<file path="src/rtl/button_conditioner_if.sv">
// Button conditioner signal bundle: raw pin in, conditioned level/strobes/count out.
// Signal prefixes are from the conditioner's point of view (i_ into it, o_ out of it).
interface button_conditioner_if;
    logic       i_btn_raw;
    logic       o_level;
    logic       o_press;
    logic       o_release;
    logic [7:0] o_press_count;
    logic       o_long_press;
    logic       o_held;

    // Stimulus side: drives the pin, observes the conditioned outputs.
    modport master (
        output i_btn_raw,
        input  o_level,
        input  o_press,
        input  o_release,
        input  o_press_count,
        input  o_long_press,
        input  o_held
    );

    // Conditioner side.
    modport slave (
        input  i_btn_raw,
        output o_level,
        output o_press,
        output o_release,
        output o_press_count,
        output o_long_press,
        output o_held
    );
endinterface

</file>
<file path="src/rtl/button_conditioner.sv">
// Push-button conditioner: 2-flop synchroniser, polarity fix, debounce, press/release
// strobes, wrapping 8-bit press counter and an optional long-press detector.
// Optional feature macro: BUTTON_LONGPRESS_EN (builds the IDLE/DOWN/HELD FSM and hold
// counter; when undefined long_press and held are tied low and LONG_CYCLES is ignored).
module button_conditioner #(
    parameter int unsigned DEBOUNCE_CYCLES = 250000,
    parameter int unsigned LONG_CYCLES     = 25000000,
    parameter bit          ACTIVE_LOW      = 1'b0
) (
    input logic                 i_clk,
    input logic                 i_rst,
    button_conditioner_if.slave bus
);

    localparam int unsigned     CntW    = $clog2(DEBOUNCE_CYCLES + 1);
    localparam logic [CntW-1:0] CntLast = CntW'(DEBOUNCE_CYCLES - 1);

    logic            r_s1;
    logic            r_s2;
    logic            w_sample;
    logic [CntW-1:0] r_cnt;
    logic            r_level;
    logic            r_press;
    logic            r_release;
    logic [7:0]      r_press_count;
    logic            w_accept;
    logic            w_rise;
    logic            w_fall;

    // Pressed = 1 regardless of pin polarity; reset value keeps sample at 0.
    assign w_sample = r_s2 ^ ACTIVE_LOW;
    // A change is accepted on the cycle the disagreement count reaches its last value.
    assign w_accept = (w_sample != r_level) && (r_cnt == CntLast);
    assign w_rise   = w_accept && w_sample;
    assign w_fall   = w_accept && !w_sample;

    // Two-flop synchroniser for the asynchronous pin.
    always_ff @(posedge i_clk) begin
        if (i_rst) begin
            r_s1 <= ACTIVE_LOW;
            r_s2 <= ACTIVE_LOW;
        end else begin
            r_s1 <= bus.i_btn_raw;
            r_s2 <= r_s1;
        end
    end

    // Debounce counter, debounced level, edge strobes and press counter.
    always_ff @(posedge i_clk) begin
        if (i_rst) begin
            r_cnt         <= '0;
            r_level       <= 1'b0;
            r_press       <= 1'b0;
            r_release     <= 1'b0;
            r_press_count <= 8'd0;
        end else begin
            r_press   <= w_rise;
            r_release <= w_fall;
            if (w_sample == r_level) begin
                r_cnt <= '0;
            end else if (r_cnt == CntLast) begin
                r_level <= w_sample;
                r_cnt   <= '0;
            end else begin
                r_cnt <= r_cnt + 1'b1;
            end
            if (w_rise) begin
                r_press_count <= r_press_count + 8'd1;
            end
        end
    end

    assign bus.o_level       = r_level;
    assign bus.o_press       = r_press;
    assign bus.o_release     = r_release;
    assign bus.o_press_count = r_press_count;

`ifdef BUTTON_LONGPRESS_EN
    localparam int unsigned      HCntW    = $clog2(LONG_CYCLES + 1);
    localparam logic [HCntW-1:0] HCntLast = HCntW'(LONG_CYCLES - 1);

    typedef enum logic [1:0] {StIdle, StDown, StHeld} state_e;

    state_e           r_state;
    state_e           w_state_d;
    logic [HCntW-1:0] r_hcnt;
    logic [HCntW-1:0] w_hcnt_d;
    logic             r_long_press;
    logic             w_long_press_d;

    // Long-press next state; keyed off the same-cycle accept so long_press lands
    // exactly LONG_CYCLES edges after the press strobe edge.
    always_comb begin
        w_state_d      = r_state;
        w_hcnt_d       = r_hcnt;
        w_long_press_d = 1'b0;
        unique case (r_state)
            StIdle: begin
                if (w_rise) begin
                    w_state_d = StDown;
                    w_hcnt_d  = '0;
                end
            end
            StDown: begin
                // Release beats a terminal count on the same edge.
                if (w_fall) begin
                    w_state_d = StIdle;
                end else if (r_hcnt == HCntLast) begin
                    w_long_press_d = 1'b1;
                    w_state_d      = StHeld;
                end else begin
                    w_hcnt_d = r_hcnt + 1'b1;
                end
            end
            StHeld: begin
                if (w_fall) begin
                    w_state_d = StIdle;
                end
            end
            default: w_state_d = StIdle;
        endcase
    end

    // Long-press state, hold counter and strobe registers.
    always_ff @(posedge i_clk) begin
        if (i_rst) begin
            r_state      <= StIdle;
            r_hcnt       <= '0;
            r_long_press <= 1'b0;
        end else begin
            r_state      <= w_state_d;
            r_hcnt       <= w_hcnt_d;
            r_long_press <= w_long_press_d;
        end
    end

    assign bus.o_long_press = r_long_press;
    assign bus.o_held       = (r_state == StHeld);
`else
    // LONG_CYCLES is kept only so instantiations stay identical across builds.
    logic w_unused_long;
    assign w_unused_long    = (LONG_CYCLES == 0);
    assign bus.o_long_press = 1'b0;
    assign bus.o_held       = 1'b0;
`endif

endmodule

</file>
<file path="src/flat_wrapper.sv">
// flat-port wrapper written by rule: the top's interface ports become plain ports
module button_conditioner_flat 
#(
    parameter int unsigned DEBOUNCE_CYCLES = 250000,
    parameter int unsigned LONG_CYCLES     = 25000000,
    parameter bit          ACTIVE_LOW      = 1'b0
)
  (i_clk, i_rst, bus_i_btn_raw, bus_o_level, bus_o_press, bus_o_release, bus_o_press_count, bus_o_long_press, bus_o_held);
  button_conditioner_if bus_i ();
  input logic i_clk;
  input logic i_rst;
  input wire logic [$bits(bus_i.i_btn_raw)-1:0] bus_i_btn_raw;
  output wire logic [$bits(bus_i.o_level)-1:0] bus_o_level;
  output wire logic [$bits(bus_i.o_press)-1:0] bus_o_press;
  output wire logic [$bits(bus_i.o_release)-1:0] bus_o_release;
  output wire logic [$bits(bus_i.o_press_count)-1:0] bus_o_press_count;
  output wire logic [$bits(bus_i.o_long_press)-1:0] bus_o_long_press;
  output wire logic [$bits(bus_i.o_held)-1:0] bus_o_held;
  assign bus_i.i_btn_raw = bus_i_btn_raw;
  assign bus_o_level = bus_i.o_level;
  assign bus_o_press = bus_i.o_press;
  assign bus_o_release = bus_i.o_release;
  assign bus_o_press_count = bus_i.o_press_count;
  assign bus_o_long_press = bus_i.o_long_press;
  assign bus_o_held = bus_i.o_held;
  button_conditioner #(.DEBOUNCE_CYCLES(DEBOUNCE_CYCLES), .LONG_CYCLES(LONG_CYCLES), .ACTIVE_LOW(ACTIVE_LOW)) u_core (.i_clk(i_clk), .i_rst(i_rst), .bus(bus_i));
endmodule
</file>
<file path="config.mk">
export PLATFORM = asap7
export DESIGN_NAME = button_conditioner_flat
export DESIGN_NICKNAME = d
export VERILOG_FILES = /design/src/rtl/button_conditioner_if.sv /design/src/rtl/button_conditioner.sv /design/src/flat_wrapper.sv
export SDC_FILE = /design/constraint.sdc
export NUM_CORES = 1
export LEC_CHECK = 0
export BUFFER_PORTS_ARGS = -buffer_cell BUFx2_ASAP7_75t_R
export CELL_PAD_IN_SITES_DETAIL_PLACEMENT = 1
export CELL_PAD_IN_SITES_GLOBAL_PLACEMENT = 1
export CORE_UTILIZATION = 36
export CORNER = BC
export DETAILED_ROUTE_END_ITERATION = 10
export PLACE_DENSITY = 0.68
export SETUP_SLACK_MARGIN = 15.0
export SYNTH_ARGS = -nofsm -noshare
export SYNTH_HDL_FRONTEND = slang
export SYNTH_SLANG_ARGS = --single-unit
</file>
<file path="constraint.sdc">
# times in ps, capacitances in fF
create_clock -name i_clk -period 290 [get_ports i_clk]
set_input_delay 14.5 -clock i_clk [delete_from_list [all_inputs] [get_ports i_clk]]
set_output_delay 14.5 -clock i_clk [all_outputs]
set_load 3 [all_outputs]
</file>
### After elaboration in Yosys (flattened, before gate mapping)

Cells that the tools add are included.

| word-level totals | value |
|---|---|
| flip-flop bits (word level) | 31 |
| input bits | 3 |
| word-level logic and storage cells | 19 |
| output and inout bits | 13 |

| operators by class | value |
|---|---|
| add/sub/neg operators | 2 |
| bitwise gates (word level) | 1 |
| equal/unequal tests | 3 |
| reductions and logical operators | 6 |

Operator list:

| operator | count |
|---|---|
| adder 18 x 1 -> 18 bit, second input constant | 1 |
| equality test 18 bit, second input constant | 1 |
| adder 8 x 1 -> 8 bit, second input constant | 1 |
| logical AND 1 bit | 3 |
| OR reduction 3 bit | 1 |
| AND reduction 2 bit | 1 |
| equality test 1 bit | 1 |
| zero test 1 bit | 1 |
| != test 1 bit | 1 |
| NOT 1 bit | 1 |

### Depth between registers and ports, before layout

Gate-level depths: netlist of the first run.

| depth | value |
|---|---|
| word-level depth | 3 |
| depth in mapped cells | 7 |
| gate-level depth less buffers | 5 |

### Worst setup path after synthesis of the first run

Ideal clock, no wire load.

| timing | value |
|---|---|
| path type | register -> register |
| from | register u_core.r_cnt[0] |
| to | register u_core.r_cnt[17] |
| stages on the path, launching flop included | 7 |
| data arrival time | 188.1 ps |
| data required time | 274.8 ps |
| setup slack | 86.7 ps |
| setup time | 15.2 ps |
| path buffers | 1 |
| period minus slack after synthesis | 203.3 ps |
| path through | DFFHQNx1 OR4x1 BUFx6f OR3x2 OR4x2 OAI21x1 AND3x2 |

| on the way | value |
|---|---|
| word-level cells in the longest chain between the ends | 2 |
| elaborated cells on any way between the ends | 3 |
| classes of those cells | add/sub (1); eq/ne (1); reduce/logical (1) |

RTL lines:

| what | line | text |
|---|---|---|
| from (decl) | button_conditioner.sv:21 | `logic [CntW-1:0] r_cnt;` |
| from (signal assigned) | button_conditioner.sv:65 | `r_cnt <= r_cnt + 1'b1;` |
| parallel branches: the longest is 2 deep, another holds adder 18 x 1 -> 18 bit | -- |  |

Parallel ways; which one is timed is not known.
A chain may end at the register's enable or synchronous reset.

### Final worst setup path of the first run

Same ends and word-level chain as after synthesis.

==> out/summary.txt, run 1 <==
Final worst slack - 69.6 ps
Most common cell in the netlist - DFFHQNx1
Largest area contributor in the netlist - DFFHQNx1
Flops & latches, synth - 31
Clock Skews - 2.34 ps
Post-layout power - 0.266 mW
Cell area power density - 11200 nW/um^2
Top post-synthesis cells by area - DFFHQNx1 44%, AND3x1 9.3%, NAND2x1 6.3%, INVx1 4.0%, OR3x1 3.4%
Outcome - finished clean
Via/cell ratio - 5.80
DRC viols - 0
Die H - 9.59 um
Top Family by Delay on Critical Path - simple AND/OR/NAND/NOR gates
Die area - 92.0 um^2
Ys async rst share - 0
CTS Buf Count - 5
Number of port buffers - 13
Arrival time at the worst endpoint - 250 ps
Critical Path Sink - u_core.r_cnt[17]
WL/cell - 1.47 um
Syn Std Cell Area - 20.7 um^2
CTS tree - built
Sequential share of the synthesized area - 0.436
Largest net degree at the start of global routing - 18
Total grt overflow - 0
Period Utilization, post-route - 0.760
GP Congestion - 0.507
Crit Path Class - flop to flop
Total number of H-tree levels - 2
Worst slew pin tran - 92.4 ps
RSZ-0062 raised after global routing - false
Yosys warnings - 1
Crit Path Max Fanout - 9
Worst reg2reg startpoint - u_core.r_cnt[0]
Slew Limit Fails - 0
CP startpoint kind - flop
Post-place setup slack - 66.6 ps
1st-iter DRT viols - 2
Clock tree buffer depth - 2
Path type of the worst min-delay path - primary input to flop
Row count - 27
Cells after Synth - 161
Worst r2r dst - u_core.r_cnt[17]
Final WL - 343 um
Synth top area share - 0.436
Synth cell count leaders - 31 x DFFHQNx1, 22 x AND3x1, 19 x INVx1, 15 x NAND2x1, 8 x OR3x1
Crit path buf inv count - 0
Antenna Cells - 0
Resize count post-CTS - 0
Area growth, synth to finish - 14.1%
Dpl cells - 222
Post-route insts no fill - 234
Min-delay src - i_rst
Hold Vio Cnt, Final - 0
Mapped Avg Cell Area - 0.129 um^2
Sink Count - 31
CP endpoint kind - flop
Crit. path cell count - 5
CP required - 319 ps
Setup TNS Final - 0 ps
CP max stage cell - DFFHQNx1
Slew headroom - 0.711
Fin nets - 182
Crit path launch - u_core.r_cnt[0]
CTS Root Cell - BUFx2
Clock transition at path regs - 22 ps
Reg2reg path depth - 5
FF-to-FF setup slack - 70 ps
Via count - 1358
Setup Viol. Count Final - 0
LEAKAGE - 13.8 nW
Starting Density - 0.376
Worst vdd ir - 2430 uV
Fmax - 4540 MHz
Vias in the first global route - 1336
Fin crit period - 220 ps
Core area - 55.1 um^2
Max_cap viols - 0
DR pass1 iterations - 2
Ys flop type - DFFHQNx1
Detail Placement HPWL - 260 um
Aggregate global-route resource usage - 0.0495
Clock Latency Late Sink - 36 ps
Setup Buffers After CTS - 0
Share of cells above drive strength 1 - 0.278
Die width - 9.59 um
Distinct cells, synth - 30
Crit path cell chain - OR4x1 > OR3x2 > OR4x2 > OAI21x1 > AND3x2
I/O pins - 16
Final ANT Viol Nets - 0
Critical path's largest stage delay - 51 ps
First-pass GRT wire length - 570 um
layout by cell type, fill, tap and decap left out, types with 2 or more instances in the layout:
| master | instances |
|---|---|
| AND3x1 | 22 |
| INVx1 | 19 |
| OR3x4 | 2 |
| AND5x1 | 2 |
| TIELOx1 | 2 |
| OR4x1 | 4 |
| NAND2x1 | 15 |
| OA21x2 | 6 |
| AND2x2 | 6 |
| BUFx2 | 23 |
| NOR2x1 | 6 |
| OR2x2 | 3 |
| OAI21x1 | 3 |
| OR3x1 | 8 |
| DFFHQNx1 | 31 |
| AOI21x1 | 5 |
| AO21x1 | 3 |
| BUFx4f | 2 |
| XOR2x2 | 3 |
| AND4x1 | 6 |
worst min-delay path by stage:
| stage | slack [ps] | depth (start not counted) | end |
|---|---|---|---|
| floorplan | 17 | 1 | u_core.r_s1 |
| global placement | 28 | 2 | u_core.r_s1 |
| detailed placement | 29 | 2 | u_core.r_s1 |
| CTS | 6 | 4 | u_core.bus.o_press |
| global route | 6 | 4 | u_core.bus.o_press |
| finish | 7 | 4 | u_core.bus.o_press |
routing by layer:
metal  vias to the layer above  global-route usage  wire (um)
M1                         574                   -          -
M2                         721               0.107        148
M3                          49              0.0986        165
M4                          14              0.0210         20
M5                           0              0.0143          9
M6                           0                   0          0
M7                           -                   0          0
flip-flops by register name, indices dropped and copies added (netlist names):
signal                    count
u_core.r_cnt                 18
u_core.bus.o_press_count      8
u_core.bus.o_level            1
u_core.bus.o_press            1
u_core.bus.o_release          1
u_core.r_s1                   1
u_core.r_s2                   1
per-stage QoR:
step / utilization / area [um^2] / hold WS (ps)
floorplan: - / 20.8 / 16.7
global placement: 0.412 / 22.7 / 28.3
detailed placement: 0.412 / 22.7 / 29.0
CTS: 0.430 / 23.7 / 6.02
global route: 0.430 / 23.7 / 5.64
finish: 0.430 / 23.7 / 6.74
kinds of logic (layout without fill, tap and decap cells):
group	count (synthesis)	in the layout	synth area share
compound gates	19	19	0.101
xor+xnor	4	4	0.0316
buf+inv	26	44	0.0689
flops	31	31	0.436
other cells	1	2	0.00211
simple gates	80	80	0.361
area by class of cell:
class,count,area (um^2)
clock buffer,8,0.671
timing repair buffer,17,1.24
tap,54,1.57
sequential,31,9.04
fill,350,31.4
tie,2,0.0875
multi-input combinational,103,10.2
inverter,19,0.831
where the power goes:
part	total, mW	leakage [nW]	internal (mW)	switching [mW]
clock network	0.0987	0.435	0.0441	0.0546
registers	0.161	5.11	0.160	0.000569
logic	0.00652	8.22	0.00278	0.00372
total	0.266	13.8	0.207	0.0589
what timing repair did:
item,CTS,global route
hold endpoints to repair,5,0
setup endpoints to repair,0,0
hold buffers,4,0
worst reg2reg max path, stage delays in order (launching register included):
cell and delay (ps):
DFFHQNx1 51, OR4x1 51, OR3x2 40, OR4x2 40
OAI21x1 11, AND3x2 21
Note: power is estimated with default switching activity, not from simulation.
==> run 2: changes to the inputs <==
--- a/config.mk
+++ b/config.mk
@@ -5,13 +5,14 @@
 export SDC_FILE = /design/constraint.sdc
 export NUM_CORES = 1
 export LEC_CHECK = 0
+export ABC_AREA = 1
 export BUFFER_PORTS_ARGS = -buffer_cell BUFx2_ASAP7_75t_R
 export CELL_PAD_IN_SITES_DETAIL_PLACEMENT = 1
 export CELL_PAD_IN_SITES_GLOBAL_PLACEMENT = 1
 export CORE_UTILIZATION = 36
 export CORNER = BC
 export DETAILED_ROUTE_END_ITERATION = 10
-export PLACE_DENSITY = 0.68
+export PLACE_DENSITY = 0.69
 export SETUP_SLACK_MARGIN = 15.0
 export SYNTH_ARGS = -nofsm -noshare
 export SYNTH_HDL_FRONTEND = slang
==> constraint.sdc (replaced) <==
# times in ps, capacitances in fF
create_clock -name i_clk -period 190 [get_ports i_clk]
set_input_delay 9.5 -clock i_clk [delete_from_list [all_inputs] [get_ports i_clk]]
set_output_delay 9.5 -clock i_clk [all_outputs]
set_load 3 [all_outputs]
==> out/summary.txt, run 2 <==
Outcome - finished clean
Mapped Avg Cell Area - 0.127 um^2
Crit Path Max Fanout - 6
Logic pwr share - 0.030
Worst slew pin tran - 39.9 ps
Clock transition at path regs - 24 ps
Crit. path cell count - 7
Crit path buf inv count - 1
Final WL - 434 um
DP Area - 29.8 um^2
Arrival time at the worst endpoint - 203 ps
Sequential share of power - 0.494
Top post-synthesis cells by area - DFFHQNx1 34%, NAND2x1 11%, NOR2x1 7.7%, AOI21x1 5.8%, OAI21x1 4.9%
Aggregate global-route resource usage - 0.0503
Path type of the worst min-delay path - primary input to flop
I/O pins - 16
Clock share of power - 0.476
Sw power - 0.0996 mW
CTS Buf Count - 5
1st-iter DRT viols - 15
Die width - 10.5 um
Period Utilization, post-route - 0.913
Area growth, synth to finish - 21.2%
Antenna Cells - 0
Cell area power density - 15600 nW/um^2
Setup TNS Final - 0 ps
Max reg flops - 18
Starting Density - 0.370
Sink Count - 31
CP startpoint kind - flop
Via count - 1622
Worst r2r dst - u_core.r_cnt[2]
Via/cell ratio - 5.23
Syn Std Cell Area - 26.3 um^2
Largest area contributor in the netlist - DFFHQNx1
Setup Viol. Count Final - 0
Slew headroom - 0.875
Fin Hold WS - 6.71 ps
Core area - 71.0 um^2
Worst vdd ir - 3620 uV
Reg2reg path depth - 7
Worst reg2reg startpoint - u_core.r_cnt[13]
Largest net degree at the start of global routing - 13
Clock tree buffer depth - 2
Total number of H-tree levels - 2
Sw frac - 0.200
CTS tree - built
Most common cell type on the critical path - NOR2x1
Die area - 111 um^2
WL/cell - 1.40 um
Distinct cells, synth - 30
FF-to-FF setup slack - 17 ps
Ys flop type - DFFHQNx1
Vias in the first global route - 1635
Synth cell count leaders - 32 x NAND2x1, 31 x DFFHQNx1, 29 x INVx1, 23 x NOR2x1, 13 x AOI21x1
RSZ-0062 raised after global routing - true
CP max stage cell - DFFHQNx1
Largest reg by FF count - u_core.r_cnt
CTS Root Cell - BUFx2
Commonest non-fill, non-tap cell in the layout - NAND2x1
Crit Path Class - flop to flop
Final ANT Viol Nets - 0
Synth top area share - 0.344
Most common cell in the netlist - NAND2x1
Hold Vio Cnt, Final - 0
First-pass GRT wire length - 709 um
Pint - 0.397 mW
Slew Limit Fails - 0
CP required - 220 ps
Cells after Synth - 206
Crit path launch - u_core.r_cnt[13]
Min-delay src - i_rst
Ys async rst share - 0
Row count - 31
Top Family by Delay on Critical Path - simple AND/OR/NAND/NOR gates
Yosys warnings - 1
DR pass1 iterations - 2
Sequential share of the synthesized area - 0.344
Post-route cell area - 31.8 um^2
GP Congestion - 0.553
Clock Skews - 3.44 ps
CP endpoint kind - flop
DRC viols - 0
Number of port buffers - 13
Fin crit period - 173 ps
LEAKAGE - 21.3 nW
Crit path cell chain - INVx2 > NOR2x1 > NAND2x1 > NOR2x1 > NAND3x2 > AND2x2 > AND3x2
Die H - 10.5 um
Detail Placement HPWL - 340 um
Fin nets - 250
Share of cells above drive strength 1 - 0.367
Flops & latches, synth - 31
Total grt overflow - 0
Clock Latency Late Sink - 38 ps
Critical path's largest stage delay - 44 ps
Most frequent cells in the layout - 32 x NAND2x1, 30 x DFFHQNx1, 28 x INVx1
Critical Path Sink - u_core.r_cnt[2]
Max_cap viols - 0
Fmax - 5770 MHz
## run 2: worst min path at each step
| stage | end | slack, ps | cells past startpoint |
|---|---|---|---|
| 2_1_floorplan | u_core.r_s1 | 12 | 1 |
| 3_3_place_gp | u_core.r_s1 | 23 | 2 |
| 3_5_place_dp | u_core.r_s1 | 23 | 2 |
| 4_1_cts | u_core.bus.o_release | 5 | 4 |
| 5_1_grt | u_core.bus.o_release | 6 | 4 |
| 6_report | u_core.bus.o_release | 7 | 4 |
## run 2: metrics by stage
| step | power [mW] | cells | setup slack (ps) | util |
|---|---|---|---|---|
| after floorplan | 0.267 | 207 | 11.7 | - |
| after global placement | 0.268 | 292 | 8.25 | 0.420 |
| after detailed placement | 0.268 | 292 | 5.10 | 0.420 |
| after CTS | 0.500 | 308 | 15.6 | 0.446 |
| after global routing | 0.507 | 310 | 12.4 | 0.448 |
| final | 0.497 | 310 | 16.6 | 0.448 |
## run 2: kinds of logic (layout without fill, tap and decap cells)
logic type / after synthesis / after routing / share of synthesized area
AOI/OAI and AO/OA: 26 / 26 / 0.114
other: 1 / 2 / 0.00167
DFF: 31 / 31 / 0.344
xor gates and xnor gates: 10 / 10 / 0.0616
buffers and inverters: 41 / 81 / 0.0866
and+or+nand+nor: 97 / 98 / 0.392
## run 2: cell type report
cell class                 instances  area [um^2]
timing repair buffer              37         3.05
multi-input combinational        134         15.0
inverter                          36         1.72
clock buffer                       8         1.11
sequential                        31         9.05
tie                                2       0.0875
fill                             487         39.1
tap                               62         1.81
## run 2: power groups by stage
| stage | logic, mW | clock network, mW | registers [mW] |
|---|---|---|---|
| final | 0.0149 | 0.236 | 0.245 |
| after global routing | 0.0156 | 0.246 | 0.246 |
| after CTS | 0.0145 | 0.240 | 0.245 |
| after detailed placement | 0.0126 | 0 | 0.256 |
| after global placement | 0.0126 | 0 | 0.256 |
| after floorplan | 0.0116 | 0 | 0.256 |
## run 2: repair_timing
item / CTS / global route
pin swaps: 4 / 6
setup buffers: 4 / 1
hold buffers: 4 / 0
resized for setup: 1 / 0
cloned: 0 / 1
endpoints found under the setup margin: 5 / 10
hold endpoints to repair: 13 / 0
## run 2: tightest hold or removal path: cells and delay by family
family	cells	cell delay, ps
AND/OR/NAND/NOR	1	15
buffers and inverters	3	32
## run 2: metal layers
metal  vias up  GRT usage  wire length, um
M2         871      0.117              200
M7           -          0                0
M5           0     0.0213               14
M3          33     0.0917              200
M4          10     0.0161               18
M1         708          -                -
M6           0          0                0
==> run 3: changes to the inputs <==
--- a/config.mk
+++ b/config.mk
@@ -12,7 +12,7 @@
 export CORE_UTILIZATION = 36
 export CORNER = BC
 export DETAILED_ROUTE_END_ITERATION = 10
-export PLACE_DENSITY = 0.69
+export PLACE_DENSITY = 0.67
 export SETUP_SLACK_MARGIN = 15.0
 export SYNTH_ARGS = -nofsm -noshare
 export SYNTH_HDL_FRONTEND = slang
==> constraint.sdc (replaced) <==
# times in ps, capacitances in fF
create_clock -name i_clk -period 160 [get_ports i_clk]
set_input_delay 8 -clock i_clk [delete_from_list [all_inputs] [get_ports i_clk]]
set_output_delay 8 -clock i_clk [all_outputs]
set_load 3 [all_outputs]
==> out/summary.txt, run 3 (same netlist as run 2, synthesis figures left out) <==
Outcome - finished with violations
Failing checks - setup timing
Final ANT Viol Nets - 0
Max reg flops - 18
Detail Placement HPWL - 356 um
FILL cells - 492
LEAKAGE - 25.0 nW
Clock transition at path regs - 25 ps
Period Utilization, post-route - 1.08
Vias in the first global route - 1845
Clock Latency Late Sink - 38 ps
Setup TNS Final - -155 ps
Arrival time at the worst endpoint - 202 ps
Via/cell ratio - 5.27
Total number of H-tree levels - 2
Clock tree buffer depth - 2
Area occupied by multi-input gates - 15.3 um^2
Max_cap viols - 0
Post-layout power - 0.598 mW
I/O pins - 16
Die area - 111 um^2
Starting Density - 0.370
First-pass GRT wire length - 804 um
Worst slew pin tran - 36.5 ps
Total grt overflow - 0
Row count - 31
Final WL - 470 um
Hold Vio Cnt, Final - 0
Share of cells above drive strength 1 - 0.445
DP Area - 31.8 um^2
Core area - 71.0 um^2
Die H - 10.5 um
Commonest non-fill, non-tap cell in the layout - BUFx3
Worst vdd ir - 4680 uV
Crit Path Class - flop to flop
Fin Hold WS - 1.32 ps
WL/cell - 1.41 um
FF+latch area - 9.05 um^2
CP startpoint kind - flop
Fin crit period - 173 ps
DRC viols - 0
Aggregate global-route resource usage - 0.0561
CTS Root Cell - BUFx2
CTS Buf Count - 5
Cell area power density - 17300 nW/um^2
Path type of the worst min-delay path - primary input to flop
GP Congestion - 0.508
Number of port buffers - 13
1st-iter DRT viols - 21
Via count - 1759
CTS tree - built
Antenna Cells - 0
Post-route cell area - 34.5 um^2
CP required - 189 ps
Die width - 10.5 um
Slew Limit Fails - 0
Crit Path Max Fanout - 5
Largest reg by FF count - u_core.r_cnt
CP endpoint kind - flop
Final core utilization - 0.486
Most frequent cells in the layout - 39 x BUFx3, 30 x DFFHQNx1, 29 x NAND2x1
Area growth, synth to finish - 31.4%
RSZ-0062 raised after global routing - true
Fmax - 5780 MHz
DR pass1 iterations - 2
Clock Skews - 3.58 ps
Fin nets - 274
Largest net degree at the start of global routing - 11
Sink Count - 31
Setup Viol. Count Final - 23
Final worst slack - -12.9 ps
Slew headroom - 0.886
[run 3: cell types whose count changed in the layout (fill, tap and decap cells not counted), moves of 2 or more]
cell and delta:
BUFx3 +20, BUFx6f +4, NAND2x1 -3, NAND2x2 +3, NOR2x2 +2
[run 3: worst paths after layout]
check / from / endpoint / slack, ps / cells after the start
worst max-delay path: u_core.r_cnt[0] / u_core.r_cnt[15] / -13 / 10
worst min register to register: u_core.r_s1 / u_core.r_s2 / 34 / 1
worst min-delay path: i_rst / u_core.bus.o_release / 1 / 4
worst max register to register: u_core.r_cnt[0] / u_core.r_cnt[15] / -13 / 10
[run 3: stage by stage]
stage / instances / setup WS [ps]
global route: 334 / -20.1
finish: 334 / -12.9
global placement: 313 / -13.8
floorplan: 207 / -18.3
detailed placement: 313 / -16.2
CTS: 333 / -14.0
[run 3: per-layer routing]
metal	vias up	routed length (um)	GRT usage
M6	0	0	0
M4	16	19	0.0168
M1	757	-	-
M7	-	0	0
M5	0	13	0.0152
M2	944	203	0.122
M3	42	235	0.117
[run 3: what timing repair did]
action,CTS,global route
resized for setup,13,1
pin swaps,10,10
endpoints found under the setup margin,28,29
endpoints found under the hold margin,13,0
setup buffers,7,1
gates cloned,1,0
hold buffers,4,0
[run 3: where the power goes]
group	total [mW]	internal (mW)	switching (mW)
registers	0.291	0.291	0.000794
logic	0.0209	0.00847	0.0124
clock network	0.286	0.175	0.111
total	0.598	0.474	0.124
[run 3: final cells by class]
| cell class | count | area share |
|---|---|---|
| clock buffer | 8 | 0.0321 |
| multi-input combinational | 134 | 0.443 |
| sequential | 31 | 0.262 |
| tie | 2 | 0.00254 |
| inverter | 36 | 0.0511 |
| timing repair buffer | 61 | 0.156 |
| tap | 62 | 0.0524 |
[run 3: critical path, stage by stage (launching register included)]
cell,delay [ps]
DFFHQNx1,47
NOR2x2,14
NAND2x2,15
INVx3,9
NAND2x2,11
NOR2x2,17
INVx3,11
NOR2x2,10
INVx2,9
NAND2x1,8
AOI21x1,9
